### config.mk
export PLATFORM = asap7
export DESIGN_NAME = uart_tx_arb
export DESIGN_NICKNAME = d
export VERILOG_FILES = /design/src/rtl/uart_tx_arb.sv
export SDC_FILE = /design/constraint.sdc
export NUM_CORES = 1
export LEC_CHECK = 0
export BUFFER_PORTS_ARGS = -buffer_cell BUFx3_ASAP7_75t_R
export CORE_MARGIN = 2
export CORE_UTILIZATION = 50
export CORNER = BC
export DETAILED_ROUTE_END_ITERATION = 10
export GPL_TIMING_DRIVEN = 1
export PLACE_DENSITY_LB_ADDON = 0.3
export SLEW_MARGIN = 15
export SYNTH_ARGS = -nofsm -noshare
export SYNTH_HDL_FRONTEND = slang
export SYNTH_SLANG_ARGS = --single-unit
### constraint.sdc
# times in ps, capacitances in fF
create_clock -name clk_i -period 210 [get_ports clk_i]
set_input_delay 42 -clock clk_i [delete_from_list [all_inputs] [get_ports clk_i]]
set_output_delay 42 -clock clk_i [all_outputs]
set_load 1 [all_outputs]
### src/rtl/uart_tx_arb.sv
// uart_tx_arb: arbitrates NUM_REQ byte producers onto one uart_tx serializer.
// Exactly one byte is in flight: grant -> one-cycle load strobe -> wait for the
// serializer's busy flag to rise and then fall -> next grant.
// Build option: define UART_TX_ARB_FIXED_PRIO_EN for fixed priority (lowest
// index always wins). The default build is round-robin.

// uart.vh normally supplies the byte width; fall back to 8 so the block
// elaborates on its own.
`ifndef UART_DATA_LENGTH
`define UART_DATA_LENGTH 8
`endif

module uart_tx_arb #(
  parameter int NUM_REQ   = 4,
  parameter int W         = `UART_DATA_LENGTH,
  parameter int START_TMO = 3
) (
  input  logic                       clk_i,
  input  logic                       rst_i,
  input  logic [NUM_REQ*W-1:0]       req_data_i,
  input  logic [NUM_REQ-1:0]         req_v_i,
  output logic [NUM_REQ-1:0]         req_rdy_o,
  output logic [W-1:0]               tx_data_o,
  output logic                       tx_v_o,
  input  logic                       tx_busy_i,
  output logic [$clog2(NUM_REQ)-1:0] grant_o,
  output logic                       err_o
);

  localparam int GW = $clog2(NUM_REQ);
  localparam logic [3:0] TMO_LAST = 4'(START_TMO - 1);

  typedef enum logic [1:0] {
    ST_IDLE,
    ST_LOAD,
    ST_WAIT_START,
    ST_WAIT_DONE
  } state_t;

  state_t        state;
  state_t        state_next;
  logic [3:0]    tmo_cnt;
  logic          tmo_fire;
  logic [GW-1:0] winner;
  logic          do_grant;

  // A grant needs an idle arbiter, an idle serializer and at least one request.
  // The busy guard also covers a frame still shifting out after an arbiter reset.
  assign do_grant = (state == ST_IDLE) && !tx_busy_i && (|req_v_i);

`ifdef UART_TX_ARB_FIXED_PRIO_EN

  // Fixed priority: scanning downward leaves the lowest asserted index as winner.
  always_comb begin
    winner = '0;
    for (int i = NUM_REQ - 1; i >= 0; i--) begin
      if (req_v_i[i]) winner = GW'(i);
    end
  end

`else

  logic [GW-1:0] rr_ptr;
  logic [GW:0]   rr_idx;
  logic          found;

  // Round-robin search: first asserted request after the last winner, wrapping.
  // NOTE: every variable written in an always_comb gets a default before any
  // conditional assignment; a path that leaves one unassigned infers a latch.
  always_comb begin
    winner = '0;
    found  = 1'b0;
    rr_idx = '0;
    for (int i = 1; i <= NUM_REQ; i++) begin
      rr_idx = {1'b0, rr_ptr} + (GW+1)'(i);
      if (rr_idx >= (GW+1)'(NUM_REQ)) rr_idx = rr_idx - (GW+1)'(NUM_REQ);
      if (!found && req_v_i[rr_idx[GW-1:0]]) begin
        winner = rr_idx[GW-1:0];
        found  = 1'b1;
      end
    end
  end

  // Pointer remembers the last winner; reset value makes requester 0 win first.
  always_ff @(posedge clk_i) begin
    if (rst_i)         rr_ptr <= GW'(NUM_REQ - 1);
    else if (do_grant) rr_ptr <= winner;
  end

`endif

  // Ready goes only to the winner, and only in the cycle the grant happens.
  always_comb begin
    req_rdy_o = '0;
    if (do_grant) req_rdy_o[winner] = 1'b1;
  end

  // Next-state logic, including the start-of-frame timeout.
  always_comb begin
    state_next = state;
    tmo_fire   = 1'b0;
    case (state)
      ST_IDLE: begin
        if (do_grant) state_next = ST_LOAD;
      end
      ST_LOAD: begin
        state_next = ST_WAIT_START;
      end
      ST_WAIT_START: begin
        if (tx_busy_i) begin
          state_next = ST_WAIT_DONE;
        end else if (tmo_cnt == TMO_LAST) begin
          // Serializer never picked up the byte: flag it and drop the byte.
          tmo_fire   = 1'b1;
          state_next = ST_IDLE;
        end
      end
      ST_WAIT_DONE: begin
        if (!tx_busy_i) state_next = ST_IDLE;
      end
      default: state_next = ST_IDLE;
    endcase
  end

  // State register and the count of idle-busy cycles spent in WAIT_START.
  // NOTE: sequential state uses non-blocking assignments so every register
  // samples the pre-edge values, independent of statement order.
  always_ff @(posedge clk_i) begin
    if (rst_i) begin
      state   <= ST_IDLE;
      tmo_cnt <= '0;
    end else begin
      state <= state_next;
      if (state == ST_WAIT_START && !tx_busy_i && !tmo_fire) tmo_cnt <= tmo_cnt + 4'd1;
      else                                                    tmo_cnt <= '0;
    end
  end

  // Output registers: byte and index captured on the grant edge and held until
  // the next grant; the strobe is high exactly while in LOAD; the fault is sticky.
  always_ff @(posedge clk_i) begin
    if (rst_i) begin
      tx_data_o <= '0;
      tx_v_o    <= 1'b0;
      grant_o   <= '0;
      err_o     <= 1'b0;
    end else begin
      tx_v_o <= do_grant;
      if (do_grant) begin
        tx_data_o <= req_data_i[winner*W +: W];
        grant_o   <= winner;
      end
      if (tmo_fire) err_o <= 1'b1;
    end
  end

  // Output sanity properties.
  rdy_onehot: assert property (@(posedge clk_i) $onehot0(req_rdy_o));
  strobe_single: assert property (@(posedge clk_i) disable iff (rst_i) tx_v_o |=> !tx_v_o);

endmodule
# After elaboration in Yosys (flattened, before gate mapping)
# Cells that the tools add are included.
# totals
register_bits	20
wordCells	82
inputBits	39
out_inout_bits	16
# op_classes
magnitude_cmp	10
bitwise_logic	1
add_sub_neg	9
eq_ne	7
n_reduce_logical	17
muxes	30
n_shift	1
# ops
cell	count
32-bit by 6-bit variable part select with 8-bit output	1
2-bit two-way mux	12
2-bit by 3-bit less-than comparator with 1-bit output, second input constant	5
3-bit >= comparator, second input constant	4
1-bit two-way mux	11
1-bit binary-select mux with 2-bit select	4
1-bit logical AND	8
2-bit case mux with 4 select lines	1
2-bit by 1-bit subtractor with 2-bit output, second input constant	4
2-bit by 2-bit adder with 3-bit output, second input constant	2
1-bit logical NOT	5
4-bit by 1-bit adder with 4-bit output, second input constant	1
2-bit == test, second input constant	2
4-bit by 2-bit == test with 1-bit output, second input constant	1
4-bit two-way mux	1
2-bit != test, second input constant	2
4-bit OR reduction	1
2-bit by 1-bit adder with 3-bit output, second input constant	1
2-bit by 3-bit adder with 3-bit output, second input constant	1
3-bit != test, second input constant	1
3-bit AND reduction	1
1-bit demux with 2-bit select	1
2-bit by 1-bit == test with 1-bit output, second input constant	1
2-bit by 1-bit >= comparator with 1-bit output, second input constant	1
other kinds (3)	3

# Depth between registers and ports, before layout
# Gate-level depths: netlist of the first run.
# depth
depth_word	20
mapped_depth	8

# Worst setup path after synthesis of the first run
# Ideal clock, no wire load.
# synth_path
kind	reg-to-reg
startpoint	reg rr_ptr[0]
endpoint	reg tx_data_o[3]
n_path_buf	2
setup_slack_ps	17.6
arrival_ps	181.8
required_ps	199.4
synth_period_minus_slack_ps	192.4
path_stages_with_launch	9
path_cell_list	DFFHQNx1 -> NAND2x2 -> OA21x2 -> OA21x2 -> BUFx3 -> NAND2x2 -> BUFx4f -> AND3x1 -> OR4x2
# synth_via
elab_chain_cells	16
word_cells_on_any_way	38
# synth_rtl
element	line	rtl
start, declared	63	logic [GW-1:0] rr_ptr;
start signal, assigned	86	if (rst_i) rr_ptr <= GW'(NUM_REQ - 1);
start signal, assigned	87	else if (do_grant) rr_ptr <= winner;
2-bit by 1-bit adder with 3-bit output	75	rr_idx = {1'b0, rr_ptr} + (GW+1)'(i);
3-bit >= comparator / 2-bit by 1-bit subtractor with 2-bit output (equally long branches)	76	if (rr_idx >= (GW+1)'(NUM_REQ)) rr_idx = rr_idx - (GW+1)'(NUM_REQ);
2-bit two-way mux	76	
1-bit binary-select mux with 2-bit select	77	if (!found && req_v_i[rr_idx[GW-1:0]]) begin
1-bit two-way mux (not written as such)	77	
1-bit two-way mux	77	
1-bit logical NOT	77	
1-bit logical AND	77	
1-bit two-way mux	77	
1-bit logical NOT	77	
1-bit logical AND	77	
1-bit two-way mux	77	
1-bit logical NOT	77	
1-bit logical AND	77	
2-bit two-way mux (*)	77	
32-bit by 6-bit variable part select with 8-bit output (*)	150	tx_data_o <= req_data_i[winner*W +: W];
end signal, assigned	150	
end, declared	23	output logic [W-1:0] tx_data_o,
# Mark *: on every way between the ends. The rest lies on a longest branch, timed or not. The select of a mux whose other input is x is not followed.
# A chain may end at the register's enable or synchronous reset.

# Worst setup path after layout of the first run
# layout_path
startpoint	reg rr_ptr[0]
endpoint	out req_rdy_o[0]
# layout_via
elab_chain_cells	20
word_cells_on_any_way	43
# layout_rtl
element	line	rtl
2-bit by 1-bit adder with 3-bit output	75	
3-bit >= comparator / 2-bit by 1-bit subtractor with 2-bit output (equally long branches)	76	
2-bit two-way mux	76	
1-bit binary-select mux with 2-bit select	77	
1-bit two-way mux (not written as such)	77	
1-bit two-way mux	77	
1-bit logical NOT	77	
1-bit logical AND	77	
[4 not listed]	-	
1-bit logical NOT	77	
1-bit logical AND	77	
2-bit two-way mux (*)	77	
2-bit by 3-bit less-than comparator with 1-bit output (not written as such) / 2-bit by 1-bit >= comparator with 1-bit output (equally long branches)	95	if (do_grant) req_rdy_o[winner] = 1'b1;
1-bit logical AND (not written as such)	95	
1-bit two-way mux (not written as such)	95	
1-bit demux with 2-bit select (*)	95	
4-bit two-way mux (*)	95	
end, declared	22	output logic [NUM_REQ-1:0] req_rdy_o,
# Marks and branches as above.

==> flow_metrics.py, run 1 <==
metrics = {
    "clocking": {
        "clock-root-buffer": "BUFx2",
        "htreeDepth": 1,
        "cts_buffer_depth": 2,
        "cts.clk_slew.worst_paths_ps": 25,
        "cts_num_sinks": 20,
        "hold_buffers": 0,
        "clk_latency_ps": 34,
        "cts_tree": "built",
        "numCtsBuffers": 3,
    },
    "place": {
        "placedCellCount": 256,
        "place_hpwl_um": 415,
        "globalplace.congestion": 0.554,
        "io_buffer_count": 54,
    },
    "pwr": {
        "netSwitchingPower_mw": 0.121,
        "pwr-share-seq_pct": 42.6,
        "irDropWorstVdd_v": 0.00403,
        "internal_power_mw": 0.274,
        "power_mw": 0.395,
        "p_clk_share_pct": 15.7,
        "sw_frac_of_total_pct": 30.6,
        "p_leak_nw": 17.8,
        "power_density_nw_per_um2": 15500,
        "p_comb_share_pct": 41.6,
    },
    "outcome": {
        "status": "finished with violations",
        "violations": "negative setup slack",
    },
    "timing": {
        "rsz0062_at_grt": "yes",
        "setup_ws_ps": -17.0,
        "final_max_slew_viol_count": 0,
        "setup_viol": 4,
        "worst_slew_pin_slew_ps": 40.8,
        "clock.fmax_mhz": 4410,
        "fin_crit_ps": 227,
        "skew_ps": 3.02,
        "setup-tns-final_ps": -57.1,
        "hold_violations": 0,
        "slew_headroom_pct": 87.3,
        "period_share_pct": 108,
        "holdWs_ps": 18.1,
    },
    "worst_setup_path": {
        "cp-start-kind": "flip-flop",
        "worstPathArrival_ps": 185,
        "crit_type": "flip-flop to primary output",
        "worst-path-max-fanout": 3,
        "rrSetupSlack_ps": 15,
        "crit_slowest_cell": "DFFHQNx1",
        "end_kind": "primary output",
        "max_stage_delay_ps": 48,
        "worstPathRequired_ps": 168,
        "path_cells": "NAND2x2 -> OA211x2 -> OR3x1 -> NAND2x1 -> NOR2x1 -> BUFx3",
    },
    "synthesis": {
        "syn_inst": 157,
        "yosysMostFrequentCell": "AND3x1",
        "ys_seq_area_share_pct": 31.5,
        "syn_avg_cell_area_um2": 0.118,
        "yosys.area.top_type": "DFFHQNx1",
        "synth-seq-cells": 20,
        "ys_async_sr_fraction_pct": 0,
        "yosysUniqueCellTypes": 28,
        "synth_ff_type": "DFFHQNx1",
        "ys_top_cells_by_count": "30 x AND3x1, 22 x INVx1, 20 x DFFHQNx1",
        "synth_top_area_share_pct": 31.5,
        "syn_nets": 196,
        "syn_area_um2": 18.5,
        "synthTopCellsByArea": "DFFHQNx1 32%, AND3x1 14%, OA21x2 8.3%",
        "ys_warn_count": 1,
    },
    "grt": {
        "m3_usage_pct": 11.9,
        "grt_use_m2_pct": 10.9,
        "top_usage_layer": "M3",
        "gr-total-overflow": 0,
        "grt_max_degree": 13,
        "m4_usage_pct": 4.42,
        "grt_pass1_wl_um": 799,
        "grt_pass1_vias": 1725,
        "track_usage_pct": 6.09,
    },
    "hold_path": {
        "hp-class": "input port to flip-flop",
    },
    "drt": {
        "wire_per_inst_um": 1.86,
        "drc": 0,
        "wl_um": 495,
        "drtIter0Drc": 34,
        "vias": 1657,
        "vias_per_cell": 6.23,
        "first_pass_iters": 4,
        "ant_nets": 0,
    },
    "floorplanning": {
        "core-area_um2": 34.0,
        "fp-row-count": 21,
        "die_area_um2": 102,
        "start_util_pct": 54.4,
        "die_h_um": 10.1,
        "die_w_um": 10.1,
        "io_pins": 55,
    },
    "cells_and_area": {
        "drive_above_1_share_pct": 52.2,
        "area_delta_synth_final_pct": 38.1,
        "nFillCells": 194,
        "fin_cells": 266,
        "nNetsFinal": 265,
        "insertedDiodeCount": 0,
    },
    "flow_run": {
        "maxCapViolCount": 0,
    },
}
-- area by class of cell --
cell class | instances | area [um2] | share of cell area [%]
repair buffers | 71 | 6.27 | 24.6
flip-flops and latches | 20 | 5.83 | 22.8
inverters | 23 | 1.02 | 4.00
clock buffers | 3 | 0.219 | 0.857
multi-input cells | 107 | 11.0 | 42.9
well taps | 42 | 1.22 | 4.80
-- registers in the layout, summed over array words and instances, names as in the netlist --
register   cells
rr_ptr         2
tx_v_o         1
state          2
err_o          1
tmo_cnt        4
grant_o        2
tx_data_o      8
-- cell families (layout without fill, tap and decap cells) --
logic type	Yosys count	count (layout)	synth area share, %
simple gates	71	71	36.4
flops	20	20	31.5
buf+inv	30	97	9.54
compound gates	34	34	20.8
xor+xnor	2	2	1.74
-- cells in the final DEF (no fill, tap or decap), drive strengths merged --
master and n:
BUF 74, AND3 31, INV 23, DFFHQN 20, OA21 15, OR4 10
NOR2 8, NAND2 8, AND2 7, OR3 5, AO21 5, OA211 4
AOI211 4, AOI21 3, OAI21 2, AO22 1, AND5 1, XOR2 1
OR2 1, XNOR2 1
-- critical path, delay by kind of cell, from the launching register on --
family | cells | cell delay, ps
simple gates | 4 | 60
buf+inv | 1 | 14
compound gates | 1 | 27
flops | 1 | 48
-- power by group through the flow --
stage / Sequential (mW) / Combinational, mW / Clock, mW
after CTS: 0.169 / 0.165 / 0.0625
after detailed placement: 0.175 / 0.153 / 0
after floorplan: 0.174 / 0.0992 / 0
final: 0.169 / 0.165 / 0.0622
after global routing: 0.169 / 0.171 / 0.0673
after global placement: 0.175 / 0.152 / 0
-- routing by layer --
metal | wire, um | vias to the layer above
M7 | 0 | -
M6 | 0 | 0
M5 | 40 | 0
M4 | 70 | 29
M3 | 224 | 104
M2 | 159 | 847
M1 | - | 677
-- worst paths after layout --
path / startpoint / to / depth (start not counted)
setup / recovery: rr_ptr[0] / req_rdy_o[0] / 6
hold / removal: rst_i / err_o / 2
setup reg to reg: state[0] / tx_data_o[7] / 7
hold reg to reg: err_o / err_o / 1
-- stage by stage --
stage	util [%]	instance area [um2]	setup slack (ps)
6_report	75.1	25.5	-17.0
5_1_grt	75.1	25.5	-22.8
4_1_cts	75.1	25.5	-15.6
3_5_place_dp	72.5	24.6	8.02
3_3_place_gp	72.5	24.6	10.1
2_1_floorplan	-	18.5	17.6
-- repair_timing --
| action | in CTS | in global routing |
|---|---|---|
| setup buffers | 7 | 0 |
| setup endpoints to repair | 4 | 4 |
| gates resized for setup | 2 | 0 |
| pin swaps | 4 | 1 |
Power figures use the tool's default switching activity.
==> run 2, diff against run 1 <==
--- a/config.mk
+++ b/config.mk
@@ -12,6 +12,7 @@
 export DETAILED_ROUTE_END_ITERATION = 10
 export GPL_TIMING_DRIVEN = 1
 export PLACE_DENSITY_LB_ADDON = 0.3
+export RECOVER_POWER = 100
 export SLEW_MARGIN = 15
 export SYNTH_ARGS = -nofsm -noshare
 export SYNTH_HDL_FRONTEND = slang
==> run 2 against run 1 <==
Compared with the run above: the flow still finishes with violations (negative setup slack); design area is 0.91% lower; via count fell by 0.30%; flip-flop and latch count did not move; sequential power hardly changed; register-to-register slack worse by 2 ps; clock-buffer cell count unchanged; critical endpoint unchanged; largest cell class unchanged; highest routed layer unchanged.
==> flow_metrics.py, run 2 (same netlist as run 1, synthesis figures left out) <==
metrics = {
    "grt": {
        "track_usage_pct": 6.09,
        "grt_max_degree": 13,
        "gr-total-overflow": 0,
        "grt_pass1_wl_um": 799,
        "grt_pass1_vias": 1725,
    },
    "place": {
        "place_hpwl_um": 415,
        "place_area_um2": 24.6,
        "placedCellCount": 256,
        "post-place-ws_ps": 8.02,
        "globalplace.congestion": 0.554,
        "io_buffer_count": 54,
    },
    "cells_and_area": {
        "fin_cells": 266,
        "seqCellArea_um2": 5.83,
        "layout_commonest_cell": "BUFx3",
        "largest_register": "tx_data_o",
        "insertedDiodeCount": 0,
        "nNetsFinal": 265,
        "largest_registers": "tx_data_o: 8 flops, tmo_cnt: 4 flops",
        "nFillCells": 205,
        "area_delta_synth_final_pct": 36.8,
        "drive_above_1_share_pct": 52.2,
        "multi_input_area_um2": 11.0,
        "largest_reg_flops": 8,
        "finish.instance_area_um2": 25.3,
        "layout_common_cells": "54 x BUFx3, 30 x AND3x1, 22 x INVx1, 20 x DFFHQNx1, 19 x BUFx2",
    },
    "worst_setup_path": {
        "path_cells": "NAND2x2 -> OA211x2 -> OR3x1 -> NAND2x1 -> NOR2x1 -> BUFx3",
        "cp.buffers_inverters": 1,
        "crit_start": "rr_ptr[0]",
        "end_kind": "primary output",
        "crit_family": "simple AND/OR/NAND/NOR gates",
        "cp_num_cells": 6,
        "crit_slowest_cell": "DFFHQNx1",
        "r2r_cells": 7,
        "rrSetupSlack_ps": 13,
        "crit_type": "flip-flop to primary output",
        "worstPathArrival_ps": 185,
        "worst-path-max-fanout": 3,
        "r2r_end": "tx_data_o[7]",
        "max_stage_delay_ps": 48,
        "crit_end": "req_rdy_o[0]",
        "timing.rr.start": "rr_ptr[0]",
        "worstPathRequired_ps": 168,
        "cp-start-kind": "flip-flop",
    },
    "timing": {
        "period_share_pct": 108,
        "hold_violations": 0,
        "holdWs_ps": 17.5,
        "setup_viol": 4,
        "skew_ps": 3.01,
        "setup_ws_ps": -17.0,
        "worst_slew_pin_slew_ps": 40.9,
        "slew_headroom_pct": 87.2,
        "final_max_slew_viol_count": 0,
        "fin_crit_ps": 227,
        "clock.fmax_mhz": 4410,
        "rsz0062_at_grt": "yes",
    },
    "clocking": {
        "clock-root-buffer": "BUFx2",
        "cts_tree": "built",
        "cts.clk_slew.worst_paths_ps": 25,
        "htreeDepth": 1,
        "clk_latency_ps": 34,
        "hold_buffers": 0,
        "numCtsBuffers": 3,
        "cts_buffer_depth": 2,
        "cts_num_sinks": 20,
    },
    "floorplanning": {
        "die_w_um": 10.1,
        "fp-row-count": 21,
        "die_h_um": 10.1,
        "die_area_um2": 102,
        "start_util_pct": 54.4,
        "core-area_um2": 34.0,
        "io_pins": 55,
    },
    "drt": {
        "ant_nets": 0,
        "first_pass_iters": 4,
        "wire_per_inst_um": 1.86,
        "vias": 1652,
        "wl_um": 495,
        "drc": 0,
        "vias_per_cell": 6.21,
        "drtIter0Drc": 42,
    },
    "pwr": {
        "irDropWorstVdd_v": 0.00400,
        "p_leak_nw": 17.3,
        "power_mw": 0.390,
        "power_density_nw_per_um2": 15400,
    },
    "hold_path": {
        "hp-class": "input port to flip-flop",
    },
    "outcome": {
        "violations": "negative setup slack",
        "status": "finished with violations",
    },
    "flow_run": {
        "maxCapViolCount": 0,
    },
}
run 2: cell types whose count changed in the layout (fill, tap and decap cells not counted):
cell and change:
BUFx2 +16, BUFx3 -16
run 2: worst min path at each step:
stage	to	cells past startpoint	from	slack [ps]
CTS	err_o	2	rst_i	17
detailed placement	err_o	1	err_o	37
floorplan	err_o	1	err_o	35
global placement	err_o	1	err_o	36
finish	err_o	2	rst_i	17
global route	err_o	2	rst_i	18
run 2: repair_timing:
action | in CTS | in global routing
setup endpoints to repair | 4 | 4
setup buffers | 7 | 0
pin swaps | 4 | 1
resized for setup | 2 | 0
run 2: layout make-up:
type	count	share of cell area (%)
sequential	20	23.1
inverter	23	4.03
multi-input combinational	107	43.3
tap	42	4.84
clock buffer	3	0.865
timing repair buffer	71	23.9
run 2: metrics by stage:
| step | TNS, ps | utilization [%] |
|---|---|---|
| 4_1_cts | -52.8 | 75.1 |
| 2_1_floorplan | 0 | - |
| 6_report | -56.4 | 74.4 |
| 3_3_place_gp | 0 | 72.5 |
| 5_1_grt | -80.5 | 74.4 |
| 3_5_place_dp | 0 | 72.5 |
run 2: worst reg2reg max path: cells and delay by family, from the launching register on:
kind                   cells  stage delay (ps)
AO/OA/AOI/OAI              2               47
AND/OR/NAND/NOR            4               74
flip-flops                 1               48
buffers and inverters      1               20
run 2: report_power, final:
part           switching (mW)  leakage, nW  internal [mW]  total (mW)
combinational          0.0717         14.0         0.0877       0.159
clock                  0.0425        0.130         0.0196      0.0621
sequential            0.00619         3.20          0.162       0.169
total                   0.120         17.3          0.270       0.390
run 2: per-layer routing:
metal	wire (um)	part of all wire [%]	global-route usage, %
M7	0	0	0
M6	0	0	0
M5	39	7.9	2.85
M4	73	15	4.42
M3	222	45	11.9
M2	159	32	10.9
==> run 3, diff against run 2 <==
--- a/config.mk
+++ b/config.mk
@@ -6,12 +6,12 @@
 export NUM_CORES = 1
 export LEC_CHECK = 0
 export BUFFER_PORTS_ARGS = -buffer_cell BUFx3_ASAP7_75t_R
-export CORE_MARGIN = 2
+export CORE_MARGIN = 1
 export CORE_UTILIZATION = 50
 export CORNER = BC
 export DETAILED_ROUTE_END_ITERATION = 10
 export GPL_TIMING_DRIVEN = 1
-export PLACE_DENSITY_LB_ADDON = 0.3
+export PLACE_DENSITY = 0.85
 export RECOVER_POWER = 100
 export SLEW_MARGIN = 15
 export SYNTH_ARGS = -nofsm -noshare
==> run 3 against run 2 <==
Compared with the run above: the run still ends with negative setup slack unresolved; die area down 36%; critical path type unchanged; cell count grew 0.75%; global-route usage is 2.8 points higher; register-to-register slack lost 8 ps.
==> flow_metrics.py, run 3 (same netlist as run 1, synthesis figures left out) <==
metrics = {
    "floorplanning": {
        "die_h_um": 8.08,
        "die_area_um2": 65.3,
        "fp-row-count": 22,
        "core-area_um2": 35.9,
        "die_w_um": 8.08,
        "io_pins": 55,
        "start_util_pct": 51.5,
    },
    "cells_and_area": {
        "largest_reg_flops": 8,
        "nNetsFinal": 264,
        "finish.instance_area_um2": 25.3,
        "largest_registers": "tx_data_o: 8 flops, tmo_cnt: 4 flops",
        "insertedDiodeCount": 0,
        "area_delta_synth_final_pct": 37.0,
        "largest_register": "tx_data_o",
        "final_core_util_pct": 70.5,
        "layout_commonest_cell": "BUFx3",
        "layout_common_cells": "54 x BUFx3, 30 x AND3x1, 22 x INVx1, 19 x BUFx2, 19 x DFFHQNx1",
        "drive_above_1_share_pct": 52.2,
    },
    "grt": {
        "grt_pass1_vias": 1733,
        "gr-total-overflow": 0,
        "grt_pass1_wl_um": 735,
        "grt_max_degree": 13,
        "track_usage_pct": 8.86,
    },
    "worst_setup_path": {
        "r2r_cells": 8,
        "end_kind": "primary output",
        "worstPathArrival_ps": 188,
        "rrSetupSlack_ps": 5,
        "cp-start-kind": "flip-flop",
        "worst-path-max-fanout": 3,
        "r2r_end": "tx_data_o[4]",
        "crit_type": "flip-flop to primary output",
        "worstPathRequired_ps": 168,
        "timing.rr.start": "rr_ptr[0]",
    },
    "clocking": {
        "cts.clk_slew.worst_paths_ps": 27,
        "clk_latency_ps": 35,
        "cts_buffer_depth": 2,
        "hold_buffers": 0,
        "htreeDepth": 1,
        "clock-root-buffer": "BUFx2",
        "cts_num_sinks": 20,
        "numCtsBuffers": 3,
        "cts_tree": "built",
    },
    "outcome": {
        "violations": "negative setup slack",
        "status": "finished with violations",
    },
    "drt": {
        "vias_per_cell": 6.38,
        "drtIter0Drc": 17,
        "drc": 0,
        "vias": 1710,
        "ant_nets": 0,
        "wl_um": 461,
        "first_pass_iters": 3,
        "wire_per_inst_um": 1.72,
    },
    "timing": {
        "fin_crit_ps": 230,
        "slew_headroom_pct": 81.1,
        "final_max_slew_viol_count": 0,
        "skew_ps": 2.82,
        "worst_slew_pin_slew_ps": 60.4,
        "setup_viol": 4,
        "period_share_pct": 109,
        "holdWs_ps": 18.0,
        "rsz0062_at_grt": "yes",
        "clock.fmax_mhz": 4350,
        "hold_violations": 0,
        "setup_ws_ps": -19.7,
    },
    "pwr": {
        "irDropWorstVdd_v": 0.00475,
        "p_leak_nw": 17.3,
        "power_density_nw_per_um2": 15900,
    },
    "place": {
        "io_buffer_count": 54,
        "post-place-ws_ps": 4.92,
        "place_area_um2": 24.3,
        "place_hpwl_um": 371,
        "globalplace.congestion": 0.530,
    },
    "hold_path": {
        "hp-class": "input port to flip-flop",
        "whs_endpoint": "err_o",
        "holdPathStages": 2,
        "min_from": "rst_i",
    },
    "flow_run": {
        "maxCapViolCount": 0,
    },
}
==> run 3: cell count changes in the layout (fill, tap and decap cells not counted) <==
cell | previous run | this run
AO22x1 | 0 | 1
AO22x2 | 1 | 0
BUFx4f | 0 | 1
BUFx6f | 1 | 0
DFFHQNx1 | 20 | 19
DFFHQNx2 | 0 | 1
NAND2x1 | 5 | 6
NAND2x2 | 3 | 2
NOR2x1 | 8 | 7
NOR2x2 | 0 | 1
==> run 3: repair_timing <==
item                                    CTS  global route
setup buffers                             9             1
resized for setup                         1             1
endpoints found under the setup margin    4            10
pin swaps                                 1             2
==> run 3: power breakdown <==
part	switching [mW]	internal, mW	total (mW)
sequential	0.00646	0.163	0.169
combinational	0.0711	0.0846	0.156
clock	0.0473	0.0309	0.0783
==> run 3: how the worst max path moves through the flow <==
stage                           from           end  slack, ps  cells after the start
after detailed placement  req_v_i[3]  tx_data_o[7]          5                      7
final                      rr_ptr[0]  req_rdy_o[0]        -20                      6
after global routing       rr_ptr[0]  req_rdy_o[1]        -23                      6
after global placement    req_v_i[3]  tx_data_o[1]          8                      7
after floorplan            rr_ptr[0]  tx_data_o[3]         18                      8
after CTS                  rr_ptr[0]  req_rdy_o[0]        -18                      6
==> run 3: worst max-delay path, stage by stage (launching register included) <==
cell,delay (ps)
DFFHQNx2,50
NAND2x2,8
OA211x2,27
OR3x1,24
NAND2x1,18
NOR2x1,10
BUFx3,14
==> run 3: area by class of cell <==
class                      instances  area (um2)
sequential                        20        5.85
multi-input combinational        107        10.9
inverter                          23        1.02
clock buffer                       4       0.335
fill                             199        10.6
timing repair buffer              70        5.89
tap                               44        1.28
==> run 3: metrics by stage <==
stage / power (mW) / setup TNS, ps / instances
5_1_grt: 0.413 / -84.9 / 268
6_report: 0.403 / -68.5 / 268
4_1_cts: 0.406 / -61.9 / 267
3_3_place_gp: 0.321 / 0 / 254
2_1_floorplan: 0.273 / 0 / 157
3_5_place_dp: 0.323 / 0 / 254
==> run 3: metal layers <==
layer / up-vias / global-route usage (%) / wire, um
M3: 126 / 19.3 / 235
M5: 0 / 4.96 / 34
M6: 0 / 0 / 0
M1: 676 / - / -
M4: 36 / 3.34 / 44
M2: 872 / 15.5 / 147
M7: - / 0 / 0
